## src/rtl/fft_pkg.sv

```systemverilog
// -----------------------------------------------------------------------------
// fft_pkg
// Shared types, constants and fixed-point helpers for the radix-2 butterfly.
//   cplx_t / twid_t : packed {im, re} complex samples and twiddles at the
//                     default widths.
//   acc_t           : wide signed working type. Every intermediate value is
//                     carried in it, so the helpers work for any width.
//   round_shift()   : (v + 2^(sh-1)) >>> sh, i.e. round half up.
//   sat_trunc()     : clamp v to the signed range of a w-bit number.
// -----------------------------------------------------------------------------
package fft_pkg;

  localparam int DATA_WIDTH_DEF = 16;
  localparam int TW_WIDTH_DEF   = 16;
  localparam int BFLY_LATENCY   = 4;
  localparam int ACC_W          = 64;

  typedef struct packed {
    logic signed [DATA_WIDTH_DEF-1:0] im;
    logic signed [DATA_WIDTH_DEF-1:0] re;
  } cplx_t;

  typedef struct packed {
    logic signed [TW_WIDTH_DEF-1:0] im;
    logic signed [TW_WIDTH_DEF-1:0] re;
  } twid_t;

  typedef logic signed [ACC_W-1:0] acc_t;

  localparam acc_t ACC_ONE = 64'sd1;

  // Round half up, then drop the low sh bits (sh must be at least 1).
  function automatic acc_t round_shift(input acc_t v, input int unsigned sh);
    acc_t bias;
    bias = ACC_ONE <<< (sh - 32'd1);
    return (v + bias) >>> sh;
  endfunction

  // Clamp to [-2^(w-1), 2^(w-1)-1]. The caller detects clipping by comparing
  // the result with the input.
  function automatic acc_t sat_trunc(input acc_t v, input int unsigned w);
    acc_t hi;
    acc_t lo;
    hi = (ACC_ONE <<< (w - 32'd1)) - ACC_ONE;
    lo = ~hi;
    if (v > hi) begin
      return hi;
    end else if (v < lo) begin
      return lo;
    end else begin
      return v;
    end
  endfunction

endpackage

```

## src/rtl/fft_butterfly_pipe_if.sv

```systemverilog
// -----------------------------------------------------------------------------
// fft_butterfly_pipe_if
// Bundles the butterfly's input/output handshakes, data buses and the sticky
// overflow flag.
//   master : the side that supplies samples and consumes results.
//   slave  : the butterfly itself.
// Signals: in_valid/in_ready, x_N, x_M, w_N, scale, inverse (input side);
//          out_valid/out_ready, y_N, y_M (output side); ovf, ovf_clr.
// -----------------------------------------------------------------------------
interface fft_butterfly_pipe_if #(
  parameter int DATA_WIDTH = 16,
  parameter int TW_WIDTH   = 16
) ();

  logic                    in_valid;
  logic                    in_ready;
  logic [2*DATA_WIDTH-1:0] x_N;
  logic [2*DATA_WIDTH-1:0] x_M;
  logic [2*TW_WIDTH-1:0]   w_N;
  logic                    scale;
  logic                    inverse;
  logic                    out_valid;
  logic                    out_ready;
  logic [2*DATA_WIDTH-1:0] y_N;
  logic [2*DATA_WIDTH-1:0] y_M;
  logic                    ovf;
  logic                    ovf_clr;

  modport master (
    output in_valid, x_N, x_M, w_N, scale, inverse, out_ready, ovf_clr,
    input  in_ready, out_valid, y_N, y_M, ovf
  );

  modport slave (
    input  in_valid, x_N, x_M, w_N, scale, inverse, out_ready, ovf_clr,
    output in_ready, out_valid, y_N, y_M, ovf
  );

endinterface

```

## src/rtl/fft_cmul_pipe.sv

```systemverilog
// -----------------------------------------------------------------------------
// fft_cmul_pipe
// Three-stage pipelined complex multiply t = w * x_b (or conj(w) * x_b),
// rounded back to data scale. The upper operand x_a and the scale flag ride
// along so they arrive together with t.
//   clk, rst_n     : clock, synchronous active-low reset (valid bits only)
//   ce             : pipeline advance; all stages hold while low
//   in_valid       : sample present at the input
//   x_a, x_b, w    : {im, re} upper operand, lower operand, twiddle
//   scale_in       : carried through to scale_out
//   inverse_in     : use the conjugate twiddle
//   out_valid      : a, t and scale outputs are valid
//   a_out          : delayed x_a
//   t_re, t_im     : rounded product, DATA_WIDTH+2 bits signed
//   scale_out      : delayed scale flag
// -----------------------------------------------------------------------------
module fft_cmul_pipe
  import fft_pkg::*;
#(
  parameter int DATA_WIDTH = DATA_WIDTH_DEF,
  parameter int TW_WIDTH   = TW_WIDTH_DEF
) (
  input  logic                         clk,
  input  logic                         rst_n,
  input  logic                         ce,
  input  logic                         in_valid,
  input  logic [2*DATA_WIDTH-1:0]      x_a,
  input  logic [2*DATA_WIDTH-1:0]      x_b,
  input  logic [2*TW_WIDTH-1:0]        w,
  input  logic                         scale_in,
  input  logic                         inverse_in,
  output logic                         out_valid,
  output logic [2*DATA_WIDTH-1:0]      a_out,
  output logic signed [DATA_WIDTH+1:0] t_re,
  output logic signed [DATA_WIDTH+1:0] t_im,
  output logic                         scale_out
);

  localparam int PW = DATA_WIDTH + TW_WIDTH;
  localparam int TOW = DATA_WIDTH + 2;
  localparam logic signed [TW_WIDTH-1:0] TW_MIN = {1'b1, {(TW_WIDTH-1){1'b0}}};
  localparam logic signed [TW_WIDTH-1:0] TW_MAX = {1'b0, {(TW_WIDTH-1){1'b1}}};

  logic signed [DATA_WIDTH-1:0] xb_re_s, xb_im_s;
  logic signed [TW_WIDTH-1:0]   w_re_s, w_im_s, w_im_eff_s;

  // Stage 1 registers
  logic                         s1_valid_d, s1_valid_q;
  logic [2*DATA_WIDTH-1:0]      s1_a_d, s1_a_q;
  logic signed [DATA_WIDTH-1:0] s1_xr_d, s1_xr_q, s1_xi_d, s1_xi_q;
  logic signed [TW_WIDTH-1:0]   s1_wr_d, s1_wr_q, s1_wi_d, s1_wi_q;
  logic                         s1_scale_d, s1_scale_q;

  // Stage 2 registers
  logic                         s2_valid_d, s2_valid_q;
  logic [2*DATA_WIDTH-1:0]      s2_a_d, s2_a_q;
  logic signed [PW-1:0]         s2_rr_d, s2_rr_q, s2_ii_d, s2_ii_q;
  logic signed [PW-1:0]         s2_ri_d, s2_ri_q, s2_ir_d, s2_ir_q;
  logic                         s2_scale_d, s2_scale_q;

  // Stage 3 registers
  logic                         s3_valid_d, s3_valid_q;
  logic [2*DATA_WIDTH-1:0]      s3_a_d, s3_a_q;
  logic signed [TOW-1:0]        s3_tr_d, s3_tr_q, s3_ti_d, s3_ti_q;
  logic                         s3_scale_d, s3_scale_q;

  acc_t tr_sum_s, ti_sum_s, tr_rnd_s, ti_rnd_s;

  assign xb_re_s = x_b[DATA_WIDTH-1:0];
  assign xb_im_s = x_b[2*DATA_WIDTH-1:DATA_WIDTH];
  assign w_re_s  = w[TW_WIDTH-1:0];
  assign w_im_s  = w[2*TW_WIDTH-1:TW_WIDTH];

  // Conjugate twiddle: negating the most negative code would wrap, so it
  // saturates to the most positive code instead.
  always_comb begin
    if (!inverse_in) begin
      w_im_eff_s = w_im_s;
    end else if (w_im_s == TW_MIN) begin
      w_im_eff_s = TW_MAX;
    end else begin
      w_im_eff_s = -w_im_s;
    end
  end

  // Stage 3 arithmetic: combine partial products and round to data scale.
  always_comb begin
    tr_sum_s = acc_t'(s2_rr_q) - acc_t'(s2_ii_q);
    ti_sum_s = acc_t'(s2_ri_q) + acc_t'(s2_ir_q);
    tr_rnd_s = round_shift(tr_sum_s, TW_WIDTH - 1);
    ti_rnd_s = round_shift(ti_sum_s, TW_WIDTH - 1);
  end

  // Next-state for all stages: load on ce, otherwise hold.
  always_comb begin
    s1_valid_d = ce ? in_valid   : s1_valid_q;
    s1_a_d     = ce ? x_a        : s1_a_q;
    s1_xr_d    = ce ? xb_re_s    : s1_xr_q;
    s1_xi_d    = ce ? xb_im_s    : s1_xi_q;
    s1_wr_d    = ce ? w_re_s     : s1_wr_q;
    s1_wi_d    = ce ? w_im_eff_s : s1_wi_q;
    s1_scale_d = ce ? scale_in   : s1_scale_q;

    s2_valid_d = ce ? s1_valid_q : s2_valid_q;
    s2_a_d     = ce ? s1_a_q     : s2_a_q;
    s2_rr_d    = ce ? (PW'(s1_xr_q) * PW'(s1_wr_q)) : s2_rr_q;
    s2_ii_d    = ce ? (PW'(s1_xi_q) * PW'(s1_wi_q)) : s2_ii_q;
    s2_ri_d    = ce ? (PW'(s1_xr_q) * PW'(s1_wi_q)) : s2_ri_q;
    s2_ir_d    = ce ? (PW'(s1_xi_q) * PW'(s1_wr_q)) : s2_ir_q;
    s2_scale_d = ce ? s1_scale_q : s2_scale_q;

    s3_valid_d = ce ? s2_valid_q     : s3_valid_q;
    s3_a_d     = ce ? s2_a_q         : s3_a_q;
    s3_tr_d    = ce ? TOW'(tr_rnd_s) : s3_tr_q;
    s3_ti_d    = ce ? TOW'(ti_rnd_s) : s3_ti_q;
    s3_scale_d = ce ? s2_scale_q     : s3_scale_q;
  end

  // Valid bits: the only state cleared by reset.
  always_ff @(posedge clk) begin
    if (!rst_n) begin
      s1_valid_q <= 1'b0;
      s2_valid_q <= 1'b0;
      s3_valid_q <= 1'b0;
    end else begin
      s1_valid_q <= s1_valid_d;
      s2_valid_q <= s2_valid_d;
      s3_valid_q <= s3_valid_d;
    end
  end

  // Data registers: qualified by the valid bits, so no reset is needed.
  always_ff @(posedge clk) begin
    s1_a_q     <= s1_a_d;
    s1_xr_q    <= s1_xr_d;
    s1_xi_q    <= s1_xi_d;
    s1_wr_q    <= s1_wr_d;
    s1_wi_q    <= s1_wi_d;
    s1_scale_q <= s1_scale_d;
    s2_a_q     <= s2_a_d;
    s2_rr_q    <= s2_rr_d;
    s2_ii_q    <= s2_ii_d;
    s2_ri_q    <= s2_ri_d;
    s2_ir_q    <= s2_ir_d;
    s2_scale_q <= s2_scale_d;
    s3_a_q     <= s3_a_d;
    s3_tr_q    <= s3_tr_d;
    s3_ti_q    <= s3_ti_d;
    s3_scale_q <= s3_scale_d;
  end

  assign out_valid = s3_valid_q;
  assign a_out     = s3_a_q;
  assign t_re      = s3_tr_q;
  assign t_im      = s3_ti_q;
  assign scale_out = s3_scale_q;

endmodule

```

## src/rtl/fft_butterfly_pipe.sv

```systemverilog
// -----------------------------------------------------------------------------
// fft_butterfly_pipe
// Pipelined radix-2 DIT butterfly: y_N = x_N + w*x_M, y_M = x_N - w*x_M,
// with optional per-sample halving, conjugate-twiddle (inverse) mode,
// saturation and a sticky overflow flag. Four register stages; one
// sample per clock when the output is not stalled.
//   clk    : clock, rising edge
//   rst_n  : synchronous active-low reset
//   bus    : slave side of fft_butterfly_pipe_if (handshakes, data, ovf)
// -----------------------------------------------------------------------------
module fft_butterfly_pipe
  import fft_pkg::*;
#(
  parameter int DATA_WIDTH = DATA_WIDTH_DEF,
  parameter int TW_WIDTH   = TW_WIDTH_DEF
) (
  input  logic                 clk,
  input  logic                 rst_n,
  fft_butterfly_pipe_if.slave  bus
);

  logic                         ce_s;
  logic                         cm_valid_s;
  logic [2*DATA_WIDTH-1:0]      cm_a_s;
  logic signed [DATA_WIDTH+1:0] cm_t_re_s, cm_t_im_s;
  logic                         cm_scale_s;
  logic signed [DATA_WIDTH-1:0] a_re_s, a_im_s;

  acc_t       sum_s [4];
  acc_t       scl_s [4];
  acc_t       sat_s [4];
  logic [3:0] clip_s;
  logic       s4_load_s;
  logic       ovf_set_s;

  logic                    out_valid_d, out_valid_q;
  logic [2*DATA_WIDTH-1:0] y_n_d, y_n_q;
  logic [2*DATA_WIDTH-1:0] y_m_d, y_m_q;
  logic                    ovf_d, ovf_q;

  // The whole pipeline moves whenever the output register is empty or being
  // drained; bubbles travel with it rather than being squeezed out.
  assign ce_s = ~out_valid_q | bus.out_ready;

  fft_cmul_pipe #(
    .DATA_WIDTH (DATA_WIDTH),
    .TW_WIDTH   (TW_WIDTH)
  ) u_cmul (
    .clk        (clk),
    .rst_n      (rst_n),
    .ce         (ce_s),
    .in_valid   (bus.in_valid),
    .x_a        (bus.x_N),
    .x_b        (bus.x_M),
    .w          (bus.w_N),
    .scale_in   (bus.scale),
    .inverse_in (bus.inverse),
    .out_valid  (cm_valid_s),
    .a_out      (cm_a_s),
    .t_re       (cm_t_re_s),
    .t_im       (cm_t_im_s),
    .scale_out  (cm_scale_s)
  );

  assign a_re_s = cm_a_s[DATA_WIDTH-1:0];
  assign a_im_s = cm_a_s[2*DATA_WIDTH-1:DATA_WIDTH];

  // Output stage arithmetic: add/subtract, optional rounded halving, clamp.
  // Order of components is {N.re, N.im, M.re, M.im}.
  always_comb begin
    sum_s[0] = acc_t'(a_re_s) + acc_t'(cm_t_re_s);
    sum_s[1] = acc_t'(a_im_s) + acc_t'(cm_t_im_s);
    sum_s[2] = acc_t'(a_re_s) - acc_t'(cm_t_re_s);
    sum_s[3] = acc_t'(a_im_s) - acc_t'(cm_t_im_s);
    for (int i = 0; i < 4; i++) begin
      scl_s[i]  = cm_scale_s ? round_shift(sum_s[i], 32'd1) : sum_s[i];
      sat_s[i]  = sat_trunc(scl_s[i], DATA_WIDTH);
      clip_s[i] = (sat_s[i] != scl_s[i]);
    end
  end

  // Output register next-state; ovf set takes priority over clear, and the
  // clear acts even while the pipeline is stalled.
  always_comb begin
    s4_load_s   = ce_s & cm_valid_s;
    ovf_set_s   = s4_load_s & (|clip_s);
    out_valid_d = ce_s ? cm_valid_s : out_valid_q;
    y_n_d       = s4_load_s ? {DATA_WIDTH'(sat_s[1]), DATA_WIDTH'(sat_s[0])} : y_n_q;
    y_m_d       = s4_load_s ? {DATA_WIDTH'(sat_s[3]), DATA_WIDTH'(sat_s[2])} : y_m_q;
    ovf_d       = ovf_set_s ? 1'b1 : (bus.ovf_clr ? 1'b0 : ovf_q);
  end

  // Output register and sticky flag.
  always_ff @(posedge clk) begin
    if (!rst_n) begin
      out_valid_q <= 1'b0;
      y_n_q       <= '0;
      y_m_q       <= '0;
      ovf_q       <= 1'b0;
    end else begin
      out_valid_q <= out_valid_d;
      y_n_q       <= y_n_d;
      y_m_q       <= y_m_d;
      ovf_q       <= ovf_d;
    end
  end

  assign bus.in_ready  = ce_s;
  assign bus.out_valid = out_valid_q;
  assign bus.y_N       = y_n_q;
  assign bus.y_M       = y_m_q;
  assign bus.ovf       = ovf_q;

endmodule

```

## src/flat_wrapper.sv

```systemverilog
// flat-port wrapper written by rule: the top's interface ports become plain ports
module fft_butterfly_pipe_flat import fft_pkg::*;
#(
  parameter int DATA_WIDTH = DATA_WIDTH_DEF,
  parameter int TW_WIDTH   = TW_WIDTH_DEF
)
  (clk, rst_n, bus_in_valid, bus_x_N, bus_x_M, bus_w_N, bus_scale, bus_inverse, bus_out_ready, bus_ovf_clr, bus_in_ready, bus_out_valid, bus_y_N, bus_y_M, bus_ovf);
  fft_butterfly_pipe_if #(.DATA_WIDTH(DATA_WIDTH), .TW_WIDTH(TW_WIDTH)) bus_i ();
  input  logic clk;
  input  logic rst_n;
  input wire logic [$bits(bus_i.in_valid)-1:0] bus_in_valid;
  input wire logic [$bits(bus_i.x_N)-1:0] bus_x_N;
  input wire logic [$bits(bus_i.x_M)-1:0] bus_x_M;
  input wire logic [$bits(bus_i.w_N)-1:0] bus_w_N;
  input wire logic [$bits(bus_i.scale)-1:0] bus_scale;
  input wire logic [$bits(bus_i.inverse)-1:0] bus_inverse;
  input wire logic [$bits(bus_i.out_ready)-1:0] bus_out_ready;
  input wire logic [$bits(bus_i.ovf_clr)-1:0] bus_ovf_clr;
  output wire logic [$bits(bus_i.in_ready)-1:0] bus_in_ready;
  output wire logic [$bits(bus_i.out_valid)-1:0] bus_out_valid;
  output wire logic [$bits(bus_i.y_N)-1:0] bus_y_N;
  output wire logic [$bits(bus_i.y_M)-1:0] bus_y_M;
  output wire logic [$bits(bus_i.ovf)-1:0] bus_ovf;
  assign bus_i.in_valid = bus_in_valid;
  assign bus_i.x_N = bus_x_N;
  assign bus_i.x_M = bus_x_M;
  assign bus_i.w_N = bus_w_N;
  assign bus_i.scale = bus_scale;
  assign bus_i.inverse = bus_inverse;
  assign bus_i.out_ready = bus_out_ready;
  assign bus_i.ovf_clr = bus_ovf_clr;
  assign bus_in_ready = bus_i.in_ready;
  assign bus_out_valid = bus_i.out_valid;
  assign bus_y_N = bus_i.y_N;
  assign bus_y_M = bus_i.y_M;
  assign bus_ovf = bus_i.ovf;
  fft_butterfly_pipe #(.DATA_WIDTH(DATA_WIDTH), .TW_WIDTH(TW_WIDTH)) u_core (.clk(clk), .rst_n(rst_n), .bus(bus_i));
endmodule
```

## config.mk

```make
export PLATFORM = ihp-sg13g2
export DESIGN_NAME = fft_butterfly_pipe_flat
export DESIGN_NICKNAME = d
export VERILOG_FILES = /design/src/rtl/fft_pkg.sv /design/src/rtl/fft_butterfly_pipe_if.sv /design/src/rtl/fft_cmul_pipe.sv /design/src/rtl/fft_butterfly_pipe.sv /design/src/flat_wrapper.sv
export SDC_FILE = /design/constraint.sdc
export NUM_CORES = 2
export LEC_CHECK = 0
export BUFFER_PORTS_ARGS = -buffer_cell sg13g2_buf_2
export CAP_MARGIN = 20
export CORE_MARGIN = 25
export CORE_UTILIZATION = 55
export DETAILED_ROUTE_END_ITERATION = 16
export GPL_TIMING_DRIVEN = 0
export PLACE_DENSITY = 0.67
export SYNTH_ARGS = -nofsm -noshare
export SYNTH_HDL_FRONTEND = slang
export SYNTH_SLANG_ARGS = --single-unit
```

## constraint.sdc

```tcl
create_clock -name clk -period 12.7 [get_ports clk]
set_clock_uncertainty 0.1 [all_clocks]
set_input_delay 1.27 -clock clk [delete_from_list [all_inputs] [get_ports clk]]
set_output_delay 1.27 -clock clk [all_outputs]
set_load 0.02 [all_outputs]
```

==> summary.md <==
| Metric | Value |
|---|---|
| Outcome | `finished, final reports clean` |
| Most used DFF post-synth | `dfrbpq_1` |
| FF-to-FF Start | `u_core.u_cmul.s1_xi_q[8]` |
| Worst-skew pair later-pin latency | `around 0.37 ns` |
| Post-synthesis simple-gate area fraction | `27.86%` |
| Mux contribution to synthesized area | `2.139%` |
| Yosys reg bits | `a little under 400` |
| Crit start category | `flip-flop` |
| Largest net degree at the start of global routing | `9` |
| Setup TNS Final | `0 ns` |
| Min-Delay Path Class | `flip-flop to flip-flop` |
| # Taps | `0` |
| Ports | `170` |
| Fmax | `about 0.12 GHz` |
| Max cap viols | `0` |
| Slowest-stage cell, CP | `buf_1` |
| Initial DRC Count | `between 9000 and 10000` |
| H-tree Lvls | `3` |
| Layout area overhead | `8.068%` |
| DIE AREA | `0.3043 mm2` |
| Cell mode on critical path | `o21ai_1` |
| Routed wire length | `479700 um` |
| Min cycle time layout | `8.025 ns` |
| Most common cell after layout, fill and taps aside | `nand2_1` |
| Final Cell Area | `0.1496 mm2` |
| Overall Global Routing Usage | `19.62%` |
| Post-synthesis cell count | `around 12000` |
| Compound-Gate Fraction of Synth Area | `19.53%` |
| Via/cell ratio | `6.604` |
| Vias in the first global route | `roughly 80000` |
| Rows | `132` |
| Final setup vio count | `0` |
| DIE WIDTH | `551.7 um` |
| CTS tree | `built` |
| Largest family of logic cells by synthesized area | `simple AND/OR/NAND/NOR gates` |
| CTS Buffer Depth | `3` |
| Post-synthesis xor/xnor area fraction | `about a quarter` |
| Final Slew Violations | `0` |
| Critical path's largest stage delay | `0.50 ns` |
| Final period util | `63.19%` |
| Final Hold Viols | `0` |
| Synth cell types | `39` |
| Gpl congestion | `about 0.63` |
| Hold Path Origin | `u_core.bus.y_M[7]` |
| Setup bufs post-CTS | `0` |
| Worst-path clk slew | `0.03 ns` |
| Pins over their fanout limit | `0` |
| Number of remaining DRC errors | `0` |
| Finished Layout Cells | `13430` |
| Resized cells post-CTS | `0` |
| Initial core utilization | `55.36%` |
| DRT Pass-1 Iters | `5` |
| Sequential area share after synthesis | `14.02%` |
| Most frequent cells in the layout | `nand2_1 (1986), xnor2_1 (1843), buf_1 (1484)` |
| Global-route wire length before repair | `660300 um` |
| Crit path DAT | `8.11 ns` |
| Initial antenna violation count | `10` |
| Dpl cells | `13360` |
| Layout Nets | `~14000` |
| Mean post-synth cell area | `11.28 um2` |
| DP Wirelength | `413400 um` |
| Synthesized area | `approximately 0.14 mm2` |
| Critical path class | `flip-flop to flip-flop` |
| Clock root cell | `buf_16` |
| Setup crit start | `u_core.u_cmul.s1_xi_q[8]` |
| Final ANT Viol Nets | `0` |
| CP Max Fanout | `8` |
| Total number of yosys warnings | `1` |
| Clk sinks | `396` |
| Worst slew pin tran | `0.8454 ns` |
| Share of layout cells above drive strength 1 | `5.326%` |
| Core footprint | `0.2500 mm2` |
| Routed vias | `88710` |
| Area after DPL | `0.1466 mm2` |
| Crit. End Element | `flip-flop` |
| Die height | `551.7 um` |
| Max-slew headroom | `66.28%` |
| Critical Path RT | `12.79 ns` |
| Wirelength per Cell | `35.71 um` |
| RSZ-0062 raised after global routing | `no` |
| Number of fillers in the final layout | `14810` |
| # hold bufs at CTS | `0` |
| Grt ovf | `0` |
| CTS Buf Count | `59` |
| Port Buf Inserts | `165` |
final cells by class:
cell class / count / area (um2) / share of cell area (%)
multi-input cells: 10080 / 103400 / 69.10
flip-flops and latches: 396 / 19400 / 12.97
plain buffers: 1417 / 13560 / 9.063
repair buffers: 689 / 5300 / 3.543
clock buffers: 65 / 2948 / 1.971
tie cells: 396 / 2874 / 1.921
inverters: 382 / 2087 / 1.395
diodes: 7 / 38.10 / 0.02547
clock inverters: 2 / 14.52 / 0.009703
critical path: cells and delay by family (launching register included):
kind,cells,cell delay [ns]
AO/OA/AOI/OAI,16,1.91
XOR/XNOR,3,0.61
buffers and inverters,15,3.87
flip-flops,1,0.16
AND/OR/NAND/NOR,8,1.17
worst paths after layout:
| kind | to | slack, ns | depth (start not counted) |
|---|---|---|---|
| setup / recovery | u_core.u_cmul.s2_ii_q[30] | 4.68 | 42 |
| hold / removal | u_core.bus.y_M[7] | 0.18 | 2 |
| setup reg to reg | u_core.u_cmul.s2_ii_q[30] | 4.68 | 42 |
| hold reg to reg | u_core.bus.y_M[7] | 0.18 | 2 |
synth_stat cells, types with 2 or more instances:
| master | count | area, um2 |
|---|---|---|
| and2_1 | 336 | 3048 |
| nor4_2 | 2 | 43.55 |
| a21o_1 | 229 | 2908 |
| inv_2 | 4 | 29.03 |
| buf_1 | 960 | 6967 |
| nor2_1 | 987 | 7163 |
| nand4_1 | 115 | 1252 |
| nand2_2 | 8 | 87.09 |
| xor2_1 | 555 | 8056 |
| buf_2 | 208 | 1887 |
| nor3_1 | 163 | 1479 |
| and4_1 | 21 | 304.8 |
| a21oi_1 | 835 | 7575 |
| nand2_1 | 1986 | 14410 |
| nor2b_2 | 2 | 25.40 |
| mux2_1 | 159 | 2885 |
| or2_1 | 284 | 2576 |
| or3_1 | 37 | 469.9 |
| buf_4 | 141 | 2047 |
| buf_8 | 103 | 2429 |
| nor2_2 | 2 | 21.77 |
| nor2b_1 | 207 | 1878 |
| buf_16 | 5 | 226.8 |
| nand2b_1 | 287 | 2604 |
| a221oi_1 | 122 | 1771 |
| and3_1 | 43 | 546.1 |
| dfrbpq_1 | 396 | 19400 |
| inv_1 | 378 | 2058 |
| mux4_1 | 2 | 76.20 |
| a22oi_1 | 220 | 2387 |
| nor4_1 | 28 | 304.8 |
| nand3b_1 | 35 | 444.5 |
| xnor2_1 | 1843 | 26750 |
| a21oi_2 | 7 | 101.6 |
| nand3_1 | 206 | 1869 |
| o21ai_1 | 1355 | 12290 |
through the flow:
stage / utilization, % / worst slack [ns] / hold WS, ns
after floorplan: - / 8.323 / 0.1620
after global placement: 57.11 / 6.385 / 0.1723
after detailed placement: 58.63 / 4.475 / 0.1762
after CTS: 59.81 / 4.554 / 0.1833
after global routing: 59.81 / 3.916 / 0.1927
final: 59.83 / 4.675 / 0.1794
logic make-up after synthesis:
family / after synthesis
buffers and inverters: 1799
and+or+nand+nor: 4751
DFF: 396
other: 1
muxes: 161
AOI/OAI and AO/OA: 2768
xor gates and xnor gates: 2398
sequential cells by signal, indices dropped and copies added (netlist names), 18 cells and up:
register	count
u_core.bus.y_M	32
u_core.bus.y_N	32
u_core.u_cmul.a_out	32
u_core.u_cmul.s1_a_q	32
u_core.u_cmul.s2_a_q	32
u_core.u_cmul.s2_ii_q	32
u_core.u_cmul.s2_ir_q	32
u_core.u_cmul.s2_ri_q	32
u_core.u_cmul.s2_rr_q	32
u_core.u_cmul.t_im	18
u_core.u_cmul.t_re	18
routing by layer:
metal	wire, um	vias up	share of wire (%)	GRT usage (%)
Metal2	187800	40090	39	41.87
Metal5	14140	-	2.9	1.350
Metal3	197300	6164	41	29.98
Metal1	-	41840	-	-
Metal4	80480	618	17	6.872
Power is not shown: default switching activity piles up to over one toggle a cycle in this logic, so the estimate is an artifact.
